File: config.mk
export PLATFORM = asap7
export DESIGN_NAME = rd_req_generator
export DESIGN_NICKNAME = d
export VERILOG_FILES = /design/src/rtl/rd_req_generator_pkg.sv /design/src/rtl/rd_credit_counter.sv /design/src/rtl/rd_req_generator.sv
export SDC_FILE = /design/constraint.sdc
export NUM_CORES = 1
export LEC_CHECK = 0
export BUFFER_PORTS_ARGS = -buffer_cell BUFx2_ASAP7_75t_R
export CORE_MARGIN = 1.5
export CORE_UTILIZATION = 35
export CORNER = BC
export CTS_CLUSTER_DIAMETER = 40
export CTS_CLUSTER_SIZE = 12
export DETAILED_ROUTE_END_ITERATION = 16
export PLACE_DENSITY = 0.55
export REMOVE_ABC_BUFFERS = 1
export SLEW_MARGIN = 20
export SYNTH_ARGS = -nofsm -noshare
export SYNTH_HDL_FRONTEND = slang
export SYNTH_SLANG_ARGS = --single-unit
File: constraint.sdc
# times in ps, capacitances in fF
create_clock -name clk -period 400 [get_ports clk]
set_input_delay 80 -clock clk [delete_from_list [all_inputs] [get_ports clk]]
set_output_delay 80 -clock clk [all_outputs]
set_load 1 [all_outputs]
File: src/rtl/rd_req_generator_pkg.sv
// Shared types, default widths and width helpers for the read-request generator.
package rd_req_generator_pkg;

    localparam int DEFAULT_ADDR_WIDTH      = 58;
    localparam int DEFAULT_USER_TAG_WIDTH  = 8;
    localparam int DEFAULT_LEN_WIDTH       = 32;
    localparam int DEFAULT_MAX_OUTSTANDING = 64;

    typedef enum logic [1:0] {
        IDLE,
        ISSUE,
        DRAIN
    } state_t;

    // Bits needed to hold every value from 0 up to and including max_count.
    function automatic int cnt_width(input int max_count);
        return $clog2(max_count + 1);
    endfunction

endpackage

File: src/rtl/rd_credit_counter.sv
// Outstanding-line counter: counts issued-but-unconsumed lines and flags when
// another request may be issued without exceeding the limit.
module rd_credit_counter
    import rd_req_generator_pkg::*;
#(
    parameter int MAX_OUTSTANDING = DEFAULT_MAX_OUTSTANDING,
    parameter int CNT_WIDTH       = cnt_width(MAX_OUTSTANDING)
) (
    input  logic clk,
    input  logic rst_n,
    input  logic inc,
    input  logic dec,
    output logic credit_avail
);

    logic [CNT_WIDTH-1:0] count;

    // NOTE: sequential state uses non-blocking assignments so every flop
    // samples pre-edge values regardless of statement order.
    always_ff @(posedge clk or negedge rst_n) begin
        if (!rst_n) begin
            count <= '0;
        end else begin
            case ({inc, dec})
                2'b10:   count <= count + CNT_WIDTH'(1);
                // A stray response with nothing outstanding must not wrap the count.
                2'b01:   if (count != '0) count <= count - CNT_WIDTH'(1);
                default: count <= count;
            endcase
        end
    end

    assign credit_avail = (count < CNT_WIDTH'(MAX_OUTSTANDING));

endmodule

File: src/rtl/rd_req_generator.sv
// Command-driven read-request generator: expands (base, line count) into one
// tagged request per cache line, throttled by outstanding-line credits.
module rd_req_generator
    import rd_req_generator_pkg::*;
#(
    parameter int ADDR_WIDTH      = DEFAULT_ADDR_WIDTH,
    parameter int USER_TAG_WIDTH  = DEFAULT_USER_TAG_WIDTH,
    parameter int LEN_WIDTH       = DEFAULT_LEN_WIDTH,
    parameter int MAX_OUTSTANDING = DEFAULT_MAX_OUTSTANDING
) (
    input  logic                      clk,
    input  logic                      rst_n,
    input  logic [ADDR_WIDTH-1:0]     cmd_addr,
    input  logic [LEN_WIDTH-1:0]      cmd_num_lines,
    input  logic                      cmd_valid,
    output logic                      cmd_ready,
    output logic [ADDR_WIDTH-1:0]     usr_tx_rd_addr,
    output logic [USER_TAG_WIDTH-1:0] usr_tx_rd_tag,
    output logic                      usr_tx_rd_valid,
    input  logic                      usr_tx_rd_free,
    input  logic                      rsp_valid,
    input  logic                      rsp_ready,
    output logic                      busy,
    output logic                      done,
    output logic [LEN_WIDTH-1:0]      lines_issued
);

    localparam int CNT_WIDTH = cnt_width(MAX_OUTSTANDING);

    state_t                state;
    logic [ADDR_WIDTH-1:0] base_addr;
    logic [LEN_WIDTH-1:0]  num_lines;
    logic [LEN_WIDTH-1:0]  line_idx;
    logic [LEN_WIDTH-1:0]  consumed;
    logic                  credit_avail;
    logic                  rd_fire;
    logic                  rsp_fire;

    // Responses seen while no command is active belong to nothing and are dropped.
    assign rsp_fire = rsp_valid & rsp_ready & busy;
    assign rd_fire  = (state == ISSUE) & usr_tx_rd_free & credit_avail;

    assign usr_tx_rd_valid = rd_fire;
    assign usr_tx_rd_addr  = base_addr + ADDR_WIDTH'(line_idx);
    assign usr_tx_rd_tag   = line_idx[USER_TAG_WIDTH-1:0];
    assign lines_issued    = line_idx;

    rd_credit_counter #(
        .MAX_OUTSTANDING (MAX_OUTSTANDING),
        .CNT_WIDTH       (CNT_WIDTH)
    ) u_credit (
        .clk          (clk),
        .rst_n        (rst_n),
        .inc          (rd_fire),
        .dec          (rsp_fire),
        .credit_avail (credit_avail)
    );

    always_ff @(posedge clk or negedge rst_n) begin
        if (!rst_n) begin
            state     <= IDLE;
            base_addr <= '0;
            num_lines <= '0;
            line_idx  <= '0;
            consumed  <= '0;
            busy      <= 1'b0;
            done      <= 1'b0;
            cmd_ready <= 1'b1;
        end else begin
            done <= 1'b0;
            if (rsp_fire) begin
                consumed <= consumed + LEN_WIDTH'(1);
            end

            case (state)
                IDLE: begin
                    if (cmd_valid) begin
                        base_addr <= cmd_addr;
                        num_lines <= cmd_num_lines;
                        line_idx  <= '0;
                        consumed  <= '0;
                        busy      <= 1'b1;
                        cmd_ready <= 1'b0;
                        // An empty command skips straight to completion.
                        state     <= (cmd_num_lines == '0) ? DRAIN : ISSUE;
                    end
                end

                ISSUE: begin
                    if (rd_fire) begin
                        line_idx <= line_idx + LEN_WIDTH'(1);
                        if (line_idx == num_lines - LEN_WIDTH'(1)) begin
                            state <= DRAIN;
                        end
                    end
                end

                DRAIN: begin
                    if (consumed == num_lines) begin
                        done      <= 1'b1;
                        busy      <= 1'b0;
                        cmd_ready <= 1'b1;
                        state     <= IDLE;
                    end
                end

                default: state <= IDLE;
            endcase
        end
    end

endmodule

### Word level (Yosys, flattened, before mapping)

Cells that the tools add are included.
Widths: inputs -> output; s select.

| operators by class | value |
|---|---|
| $add $sub $neg | 6 |
| $mul | 0 |
| div/mod/pow operators | 0 |
| $lt $le $gt $ge | 1 |
| equal/unequal tests | 11 |
| shifts and indexed selects | 0 |
| muxes and demuxes | 22 |
| bitwise logic cells | 4 |
| reductions and logical operators | 11 |

Operators with widths:

| operator | count |
|---|---|
| $mux 32 | 5 |
| $add 32x1->32 const B | 2 |
| $eq 32x32->1 | 2 |
| $pmux 32 s2 | 1 |
| $add 58x32->58 | 1 |
| $logic_not 32->1 | 1 |
| $sub 32x1->32 const B | 1 |
| $pmux 7 s2 | 1 |
| $mux 2 | 5 |
| $add 7x1->7 const B | 1 |
| $lt 7x7->1 const B | 1 |
| $mux 7 | 1 |
| $reduce_bool 7->1 | 1 |
| $sub 7x1->7 const B | 1 |
| $mux 1 | 6 |
| $ne 2x1->1 const B | 3 |
| $pmux 2 s3 | 1 |
| $reduce_and 3->1 | 2 |
| $reduce_bool 2->1 | 3 |
| $and 1x1->1 | 4 |
| $eq 2x1->1 const B | 2 |
| $eq 2x2->1 const B | 2 |
| $ne 2x2->1 const B | 2 |
| $pmux 1 s2 | 2 |
| 3 further kinds | 4 |

| word-level totals | value |
|---|---|
| register bits | 166 |
| bits in latches | 0 |
| RAM bits | 0 |
| ROM bits | 0 |
| input port bits | 96 |
| output and inout port bits | 102 |
| logic and storage cells | 64 |
| memories kept | 0 |

### Logic depth before layout (Yosys ltp)

Gate-level depths: netlist of the first run.

| depth | value |
|---|---|
| depth in word-level cells | 6 |
| depth in mapped cells | 13 |

### By module

Synthesis of the first run repeated with hierarchy kept, for this count alone.

| unflattened totals | value |
|---|---|
| cells, all modules | 1303 |
| area total of the unflattened synthesis | 182.308 um^2 |

By module, submodules not included:

| module | times used | cells each | area each (um^2) | seq. area each (um^2) |
|---|---|---|---|---|
| rd_req_generator | 1 | 1257 | 175.339 | 60.274 |
| rd_credit_counter | 1 | 46 | 6.969 | 2.654 |

### Worst setup path after synthesis of the first run

No wires, ideal clock.

| timing | value |
|---|---|
| path type | flip-flop to output port |
| start | reg line_idx[1], in the netlist lines_issued[1] |
| end | out usr_tx_rd_addr[48] |
| arrival time | 331.5 ps |
| required time | 320.0 ps |
| setup slack | -11.5 ps |
| cell stages (with the launch flop) | 14 |
| path buffers | 2 |
| cells stage by stage | DFFASRHQNx1 BUFx2 INVx1 FAx1 MAJx2 OAI21x1 AOI211x1 OA21x2 OA31x2 OA21x2 OA31x2 BUFx2 OR5x1 AND2x2 |

| between the ends | value |
|---|---|
| longest elaborated chain between the ends | 1 |

RTL lines:

| item | RTL line | text |
|---|---|---|
| start: declaration | rd_req_generator.sv:33 | `logic [LEN_WIDTH-1:0] line_idx;` |
| start signal: assignment | rd_req_generator.sv:91 | `line_idx <= line_idx + LEN_WIDTH'(1);` |
| $add 58x32->58 | rd_req_generator.sv:44 | `assign usr_tx_rd_addr = base_addr + ADDR_WIDTH'(line_idx);` |
| end: declaration | rd_req_generator.sv:17 | `output logic [ADDR_WIDTH-1:0] usr_tx_rd_addr,` |

No other way between the ends.

### Worst setup path in the final report of the first run

| timing | value |
|---|---|
| start | reg line_idx[0], in the netlist lines_issued[0] |
| end | out usr_tx_rd_addr[46] |

Same word-level chain as after synthesis.

==> impl_metrics.tcl, run 1 <==
set metrics [dict create \
    status "finished with violations" \
    violations "negative setup slack" \
    tightest_slew_ps 193.9 \
    drt_wl_total_um 4420 \
    min_to "base_addr[2]" \
    clock_latency_ps 65 \
    grt_pass1_vias 12080 \
    gr-usage-all-layers 0.08240 \
    dp.cells 1778 \
    fin_cells 1844 \
    cts_tree "built" \
    path_clk_slew_ps 11 \
    yosysSeqAreaShare 0.3556 \
    cts_buffers 17 \
    cp_max_fo 7 \
    die_h_um 25.48 \
    floorplan.initialDensity 0.3558 \
    crit_arrival_ps 369 \
    ant_nets 0 \
    yosys_most_used_dff "DFFASRHQNx1" \
    regToRegStartpoint "lines_issued[0]" \
    ir_worst_vdd_v 0.005544 \
    min_from "cmd_addr[2]" \
    fmax_ghz 2.226 \
    hp-class "input pin to register" \
    dr_total_vias 13150 \
    finalMaxSlewViolations 0 \
    reg2reg_depth 11 \
    leakage_nw 127.8 \
    synth_cell_types 41 \
    io_pins 198 \
    mostFrequentLayoutCells "166 x DFFASRHQNx1, 166 x TIEHIx1, 163 x BUFx2, 127 x BUFx3, 106 x AO21x1" \
    wl_per_cell_um 2.397 \
    layout_setup_ws_ps -49.27 \
    start_kind "register" \
    overflow 0 \
    drc 0 \
    synthArstFlopShare 1.000 \
    synth_seq_cells 166 \
    endpoint_kind "output port" \
    fill_cells 2599 \
    cp_data_required_time_ps 320 \
    grt_pass1_wl_um 6697 \
    clock-sinks 166 \
    relSlewSlack 0.3942 \
    maxCapViolCount 0 \
    cts_buffer_depth 2 \
    synth_area_sq_um 176.9 \
    finClkSkew_ps 7.413 \
    fin_nets 1768 \
    port_buffers 197 \
    gp_congestion 0.5680 \
    cts-root-buf "BUFx8" \
    fin_crit_ps 449.3 \
    synth_warnings 1 \
    pwr_density_cell_mw_per_mm2 12660 \
    syn_area_per_cell_sq_um 0.1388 \
    h-tree-depth 4 \
    dr.pass1.iters 3 \
    area_growth_pct 20.99 \
    regToRegSetupSlack_ps 30 \
    hpwlAfterDp_um 3495 \
    rows 82 \
    die_area_sq_um 649.4 \
    r2r_end "lines_issued[30]" \
    finalCritPeriodShare 1.123 \
    initialDrtViolationCount 246 \
    slowest_delay_ps 45 \
    path_delay_family "compound AO/OA/AOI/OAI gates" \
    drt-m2-wl_um 1783 \
    core_area_sq_um 497.4 \
    final_layout_size_suffix_gt1_frac 0.4268 \
    cpMaxStageDelayCell "DFFASRHQNx1" \
    antennaDiodeCount 0 \
    grt_max_degree 78 \
    wl_m4_um 288 \
    worstPathCellList "NOR2x1 -> FAx1 -> MAJx2 -> OAI21x1 -> AOI211x1 -> OA21x2 -> OA31x2 -> OA21x2 -> OA31x2 -> OR5x1 -> XOR2x2 -> BUFx3" \
    setup_viol 31 \
    viasPerCell 7.132 \
    path_class "register to output port" \
    die_w_um 25.48 \
    utilization 0.4304 \
    hold_viol_final 0 \
    rsz0062_at_grt "true" \
    critPathBufInv 1 \
    ctsHoldBuffers 0 \
    wl_m3_um 2168 \
    syn_inst 1275 \
    hold_depth 2 \
]
==> cells in the mapped netlist (all sizes together), types with 25 or more instances <==
cell type / n / area share
AND2: 54 / 0.027
AND3: 70 / 0.035
AND4: 25 / 0.014
AO21: 108 / 0.053
BUF: 88 / 0.037
DFFASRHQN: 166 / 0.36
INV: 76 / 0.019
MAJ: 36 / 0.027
NAND2: 63 / 0.031
NOR2: 100 / 0.049
OA21: 40 / 0.023
OAI21: 30 / 0.020
OR2: 50 / 0.025
OR3: 59 / 0.030
OR4: 48 / 0.028
OR5: 29 / 0.019
XNOR2: 84 / 0.076
XOR2: 92 / 0.083
==> kinds of logic after synthesis <==
kind of cell / synth area share
AOI/OAI and AO/OA: 0.1276
xor gates and xnor gates: 0.1595
adders and majority gates: 0.03247
buffers and inverters: 0.05554
DFF: 0.3556
other: 0.0002472
and+or+nand+nor: 0.2690
==> how the worst max path moves through the flow <==
stage / startpoint / end / slack, ps / cells past startpoint
finish: lines_issued[0] / usr_tx_rd_addr[46] / -49 / 12
global route: lines_issued[0] / usr_tx_rd_addr[46] / -62 / 12
CTS: lines_issued[0] / usr_tx_rd_addr[46] / -56 / 12
detailed placement: base_addr[1] / usr_tx_rd_addr[36] / 2 / 12
global placement: base_addr[1] / usr_tx_rd_addr[36] / 3 / 12
floorplan: cmd_valid / base_addr[1] / -157 / 3
==> sequential cells by signal (all words and copies together) (netlist names) <==
name,flops
base_addr,58
consumed,32
lines_issued,32
num_lines,32
u_credit.count,7
state,2
busy,1
cmd_ready,1
done,1
==> through the flow <==
step	hold slack, ps	setup TNS [ps]	power (mW)	cell area (sq um)	setup WS, ps
detailed placement	49.48	0	1.926	202.9	1.638
finish	28.05	-987.7	2.711	214.1	-49.27
CTS	21.62	-1218	2.683	211.2	-55.57
global route	23.16	-1413	2.812	214.1	-62.14
global placement	50.05	0	1.922	202.9	3.165
floorplan	48.83	-12914	1.611	177.7	-156.9
==> layer usage <==
metal / global-route usage / part of all wire / vias up
M6: 0 / 0 / 0
M7: 0 / 0 / -
M1: - / - / 4961
M5: 0.02735 / 0.041 / 2
M3: 0.1647 / 0.49 / 580
M2: 0.1862 / 0.40 / 7446
M4: 0.02488 / 0.065 / 162
==> timing repair <==
item                                    CTS  global route
endpoints found under the setup margin   34            36
cloned                                    1             0
setup buffers                             6            27
gates resized for setup                  23            23
pin swaps                                30            41
==> layout make-up <==
type,instances,area (sq um),share of cell area
tie cells,166,7.261,0.03392
well taps,164,4.782,0.02234
repair buffers,295,23.87,0.1115
clock inverters,11,1.283,0.005993
inverters,76,3.353,0.01566
multi-input cells,945,104.7,0.4893
flip-flops and latches,166,62.93,0.2939
clock buffers,21,5.861,0.02738
==> report_power, final <==
part / total (mW) / internal (mW) / switching [mW]
logic: 1.19 / 0.718 / 0.471
registers: 0.787 / 0.634 / 0.153
clock network: 0.734 / 0.438 / 0.297
total: 2.71 / 1.79 / 0.921
Note: power is estimated with default switching activity, not from simulation.
==> inputs of run 2 (changes only) <==
RECOVER_POWER = 100   (was not set)
==> run 2 against run 1 <==
Compared with the run above: the flow finishes with violations (max-capacitance violations, max-slew violations, negative setup slack); critical path depth unchanged; register-to-register slack worse by 21 ps; final cell count unchanged; die area unchanged; combinational power about the same; largest power group unchanged.
==> impl_metrics.tcl, run 2 (same netlist as run 1, synthesis figures left out) <==
set metrics [dict create \
    status "finished with violations" \
    violations "max-capacitance violations, max-slew violations, negative setup slack" \
    final_layout_size_suffix_gt1_frac 0.4250 \
    finalMaxSlewViolations 66 \
    pwr_density_cell_mw_per_mm2 12660 \
    layout_setup_ws_ps -49.92 \
    die_w_um 25.48 \
    hold_depth 2 \
    relSlewSlack -0.4185 \
    antennaDiodeCount 0 \
    gp_congestion 0.5680 \
    io_pins 198 \
    regMostFlops "base_addr" \
    hpwlAfterDp_um 3495 \
    ir_worst_vdd_v 0.005608 \
    die_h_um 25.48 \
    overflow 0 \
    floorplan.initialDensity 0.3558 \
    path_clk_slew_ps 12 \
    viasPerCell 7.177 \
    fin_nets 1768 \
    port_buffers 197 \
    hp-class "input pin to register" \
    largest_register_ffs 58 \
    area_growth_pct 20.29 \
    cts_buffers 17 \
    die_area_sq_um 649.4 \
    leakage_nw 125.5 \
    grt_max_degree 78 \
    drt_wl_total_um 4439 \
    wl_per_cell_um 2.407 \
    rows 82 \
    min_to "num_lines[10]" \
    min_from "cmd_num_lines[10]" \
    cts_buffer_depth 2 \
    r2r_end "base_addr[46]" \
    crit_arrival_ps 370 \
    fmax_ghz 2.223 \
    hold_viol_final 0 \
    endpoint_kind "output port" \
    rsz0062_at_grt "true" \
    core_area_sq_um 497.4 \
    clock-sinks 166 \
    h-tree-depth 4 \
    gr-usage-all-layers 0.08240 \
    setup_viol 32 \
    finClkSkew_ps 7.584 \
    dr_total_vias 13240 \
    initialDrtViolationCount 259 \
    drc 0 \
    cts-root-buf "BUFx8" \
    maxCapViolCount 1 \
    finalCritPeriodShare 1.125 \
    clock_latency_ps 65 \
    grt_pass1_wl_um 6697 \
    regToRegStartpoint "state[1]" \
    cp_data_required_time_ps 320 \
    cts_tree "built" \
    path_class "register to output port" \
    reg2reg_depth 4 \
    mostFrequentLayoutCells "210 x BUFx2, 166 x DFFASRHQNx1, 166 x TIEHIx1, 106 x AO21x1, 99 x NOR2x1" \
    dp.cells 1778 \
    regToRegSetupSlack_ps 9 \
    fin_crit_ps 449.9 \
    cp_max_fo 7 \
    grt_pass1_vias 12080 \
    start_kind "register" \
    dr.pass1.iters 4 \
    holdWs_ps 28.10 \
    fin_cells 1844 \
    fill_cells 2613 \
    tightest_slew_ps 453.9 \
    final_common_cell "BUFx2" \
    ant_nets 0 \
]
run 2: layout make-up:
cell class                      count  area (sq um)  share of cell area
Tap cell                          164         4.782             0.02247
Clock buffer                       21         5.861             0.02754
Inverter                           76         3.353             0.01576
Timing Repair Buffer              295         22.83              0.1073
Multi-Input combinational cell    945         104.5              0.4912
Tie cell                          166         7.261             0.03411
Sequential cell                   166         62.93              0.2957
Clock inverter                     11         1.283            0.006028
run 2: power by group:
part | internal, mW | switching (mW)
clock | 0.438 | 0.298
combinational | 0.703 | 0.470
sequential | 0.634 | 0.152
run 2: critical path: stages (launching register included):
cell	delay, ps
DFFASRHQNx1	45
NOR2x1	14
FAx1	18
MAJx2	25
OAI21x1	13
AOI211x1	19
OA21x2	23
OA31x2	21
OA21x2	24
OA31x2	28
OR5x1	36
XOR2x2	25
BUFx3	12
run 2: through the flow:
step	util	TNS (ps)	power (mW)	setup WS, ps	instance area [sq um]
after floorplan	-	-12914	1.611	-156.9	177.7
after global placement	0.4079	0	1.922	3.165	202.9
after detailed placement	0.4079	0	1.926	1.638	202.9
after CTS	0.4246	-1218	2.683	-55.57	211.2
after global routing	0.4279	-1680	2.795	-62.14	212.8
final	0.4279	-1050	2.695	-49.92	212.8
run 2: routing by layer:
metal / vias to the layer above / wire length, um / track usage
M7: - / 0 / 0
M6: 0 / 0 / 0
M5: 2 / 180 / 0.02735
M4: 162 / 290 / 0.02488
M3: 563 / 2182 / 0.1647
M2: 7547 / 1784 / 0.1862
M1: 4961 / - / -
run 2: worst max path at each step:
| stage | startpoint | endpoint | slack (ps) | depth (start not counted) |
|---|---|---|---|---|
| 2_1_floorplan | cmd_valid | base_addr[1] | -157 | 3 |
| 5_1_grt | lines_issued[0] | usr_tx_rd_addr[46] | -62 | 12 |
| 3_5_place_dp | base_addr[1] | usr_tx_rd_addr[36] | 2 | 12 |
| 3_3_place_gp | base_addr[1] | usr_tx_rd_addr[36] | 3 | 12 |
| 6_report | lines_issued[0] | usr_tx_rd_addr[46] | -50 | 12 |
| 4_1_cts | lines_issued[0] | usr_tx_rd_addr[46] | -56 | 12 |
run 2: what timing repair did:
item	CTS	global route
resized for setup	23	23
pin swaps	30	41
cloned	1	0
hold buffers	0	0
endpoints found under the setup margin	34	36
setup buffers	6	27
==> inputs of run 3 (changes only) <==
==> constraint.sdc (replaced) <==
# times in ps, capacitances in fF
create_clock -name clk -period 400 [get_ports clk]
set_input_delay 60 -clock clk [delete_from_list [all_inputs] [get_ports clk]]
set_output_delay 60 -clock clk [all_outputs]
set_load 1 [all_outputs]
==> run 3 against run 2 <==
Compared with the run above: the flow finishes with violations (negative setup slack); final cell count down 0.98%; sequential share of layout area up 0.18 points; worst hold slack worse by 26 ps; wire length up 0.14%; design area down 0.61%; clock power up 2%; setup slack better by 6.2 ps.
==> impl_metrics.tcl, run 3 (same netlist as run 1, synthesis figures left out) <==
set metrics [dict create \
    status "finished with violations" \
    violations "negative setup slack" \
    cts_tree "built" \
    grt_use_m4 0.02190 \
    worstPathCellList "NOR2x1 -> FAx1 -> MAJx2 -> OAI21x1 -> AOI211x1 -> OA21x2 -> OA31x2 -> OA21x2 -> BUFx6f -> OA31x2 -> OR4x1 -> AND2x2 -> BUFx3" \
    drc 0 \
    fill_cells 2608 \
    viasPerCell 7.212 \
    overflow 0 \
    core_area_sq_um 497.4 \
    die_h_um 25.48 \
    grt_max_degree 57 \
    layout_setup_ws_ps -43.75 \
    r2r_end "consumed[31]" \
    tightest_slew_ps 276.0 \
    fmax_ghz 2.254 \
    endpoint_kind "output port" \
    cts_buffers 17 \
    finalMaxSlewViolations 0 \
    final-seq-area_sq_um 62.93 \
    leakage_nw 124.5 \
    io_pins 198 \
    slowest_delay_ps 45 \
    cpMaxStageDelayCell "DFFASRHQNx1" \
    pre_cts_ws_ps 8.944 \
    crit_end "usr_tx_rd_addr[40]" \
    setup_viol 27 \
    die_area_sq_um 649.4 \
    grt_use_m3 0.1636 \
    cp_max_fo 8 \
    initialDrtViolationCount 321 \
    port_buffers 197 \
    power.total_mw 2.711 \
    gp_congestion 0.5631 \
    final_layout_size_suffix_gt1_frac 0.4182 \
    clockPowerShare 0.276 \
    h-tree-depth 4 \
    clock_latency_ps 71 \
    finClkSkew_ps 15.24 \
    hp-class "input pin to register" \
    floorplan.initialDensity 0.3558 \
    grt_pass1_vias 12140 \
    final_common_cell "BUFx2" \
    start_kind "register" \
    reg2reg_depth 9 \
    grt_pass1_wl_um 6729 \
    hold_viol_final 0 \
    die_w_um 25.48 \
    clock-sinks 166 \
    antennaDiodeCount 0 \
    cts-root-buf "BUFx8" \
    grt.busiest_layer "M2" \
    fin_crit_ps 443.7 \
    finalCritPeriodShare 1.109 \
    dr_total_vias 13170 \
    path_depth 13 \
    area_growth_pct 19.55 \
    path_delay_family "compound AO/OA/AOI/OAI gates" \
    gr-usage-all-layers 0.08267 \
    p_switching_mw 0.9101 \
    dr.pass1.iters 3 \
    pwr-share-comb 0.433 \
    path_clk_slew_ps 13 \
    cp-startpoint "base_addr[0]" \
    drt_wl_total_um 4445 \
    crit_arrival_ps 384 \
    hpwlAfterDp_um 3496 \
    regToRegSetupSlack_ps 27 \
    largest_register_ffs 58 \
    relSlewSlack 0.1373 \
    fin_nets 1752 \
    ir_worst_vdd_v 0.005869 \
    regMostFlops "base_addr" \
    rsz0062_at_grt "true" \
    internal_power_mw 1.800 \
    ant_nets 0 \
    use_m2 0.1898 \
    rows 82 \
    wl_per_cell_um 2.434 \
    seqPwrFrac 0.291 \
    mostFrequentLayoutCells "211 x BUFx2, 166 x DFFASRHQNx1, 166 x TIEHIx1, 106 x AO21x1, 99 x NOR2x1" \
    multi_input_area_sq_um 104.5 \
    pwr_density_cell_mw_per_mm2 12810 \
    path_class "register to output port" \
    critPathBufInv 2 \
    cp_data_required_time_ps 340 \
    switching_share 0.3358 \
    regToRegStartpoint "consumed[0]" \
    cts_buffer_depth 2 \
    maxCapViolCount 0 \
]
==> run 3: cell types whose count changed in the layout (fill, tap and decap cells not counted), moves of 2 or more <==
cell / previous run / this run
BUFx8: 2 / 4
INVx4: 0 / 2
NAND2x2: 2 / 0
NAND2x1: 61 / 63
BUFx3: 86 / 66
INVx5: 7 / 3
==> run 3: routing by layer <==
layer  vias to the layer above  wire [um]  part of all wire
M7                           -          0                 0
M6                           0          0                 0
M5                           2        197             0.044
M4                         155        292             0.066
M3                         626       2164              0.49
M2                        7459       1791              0.40
M1                        4927          -                 -
==> run 3: how the worst min path moves through the flow <==
stage | start | end | slack, ps | depth (start not counted)
floorplan | rst_n | cmd_ready | 34 | 0
finish | cmd_addr[2] | base_addr[2] | 2 | 2
global route | cmd_addr[2] | base_addr[2] | 1 | 2
CTS | cmd_num_lines[2] | num_lines[2] | 2 | 2
global placement | cmd_ready | cmd_ready | 49 | 2
detailed placement | cmd_ready | cmd_ready | 48 | 2
==> run 3: power by group through the flow <==
| stage | Clock (mW) | Combinational, mW | Sequential [mW] |
|---|---|---|---|
| after detailed placement | 0 | 1.11 | 0.801 |
| after CTS | 0.760 | 1.18 | 0.790 |
| after global placement | 0 | 1.11 | 0.799 |
| final | 0.749 | 1.17 | 0.789 |
| after floorplan | 0 | 0.805 | 0.806 |
| after global routing | 0.780 | 1.23 | 0.798 |
==> run 3: repair_timing <==
| item | in CTS | in global routing |
|---|---|---|
| pin swaps | 35 | 38 |
| gates cloned | 1 | 0 |
| resized for setup | 32 | 4 |
| setup endpoints to repair | 28 | 33 |
| setup buffers | 22 | 12 |
| hold buffers | 0 | 0 |
==> run 3: area by class of cell <==
type / count / share of cell area
Multi-Input combinational cell: 945 / 0.4940
Timing Repair Buffer: 279 / 0.1014
Sequential cell: 166 / 0.2975
Clock buffer: 22 / 0.02977
Inverter: 76 / 0.01585
Tap cell: 164 / 0.02261
Tie cell: 166 / 0.03432
Clock inverter: 8 / 0.004618
==> run 3: per-stage QoR <==
stage | std cells | hold WS [ps] | cell area [sq um] | utilization | setup TNS [ps]
finish | 1826 | 1.917 | 211.5 | 0.4253 | -723.7
global route | 1826 | 1.029 | 211.5 | 0.4253 | -1017
CTS | 1815 | 1.746 | 211.6 | 0.4255 | -649.9
detailed placement | 1762 | 48.31 | 201.4 | 0.4049 | 0
global placement | 1762 | 48.51 | 201.4 | 0.4049 | 0
floorplan | 1352 | 34.21 | 177.7 | - | -11165
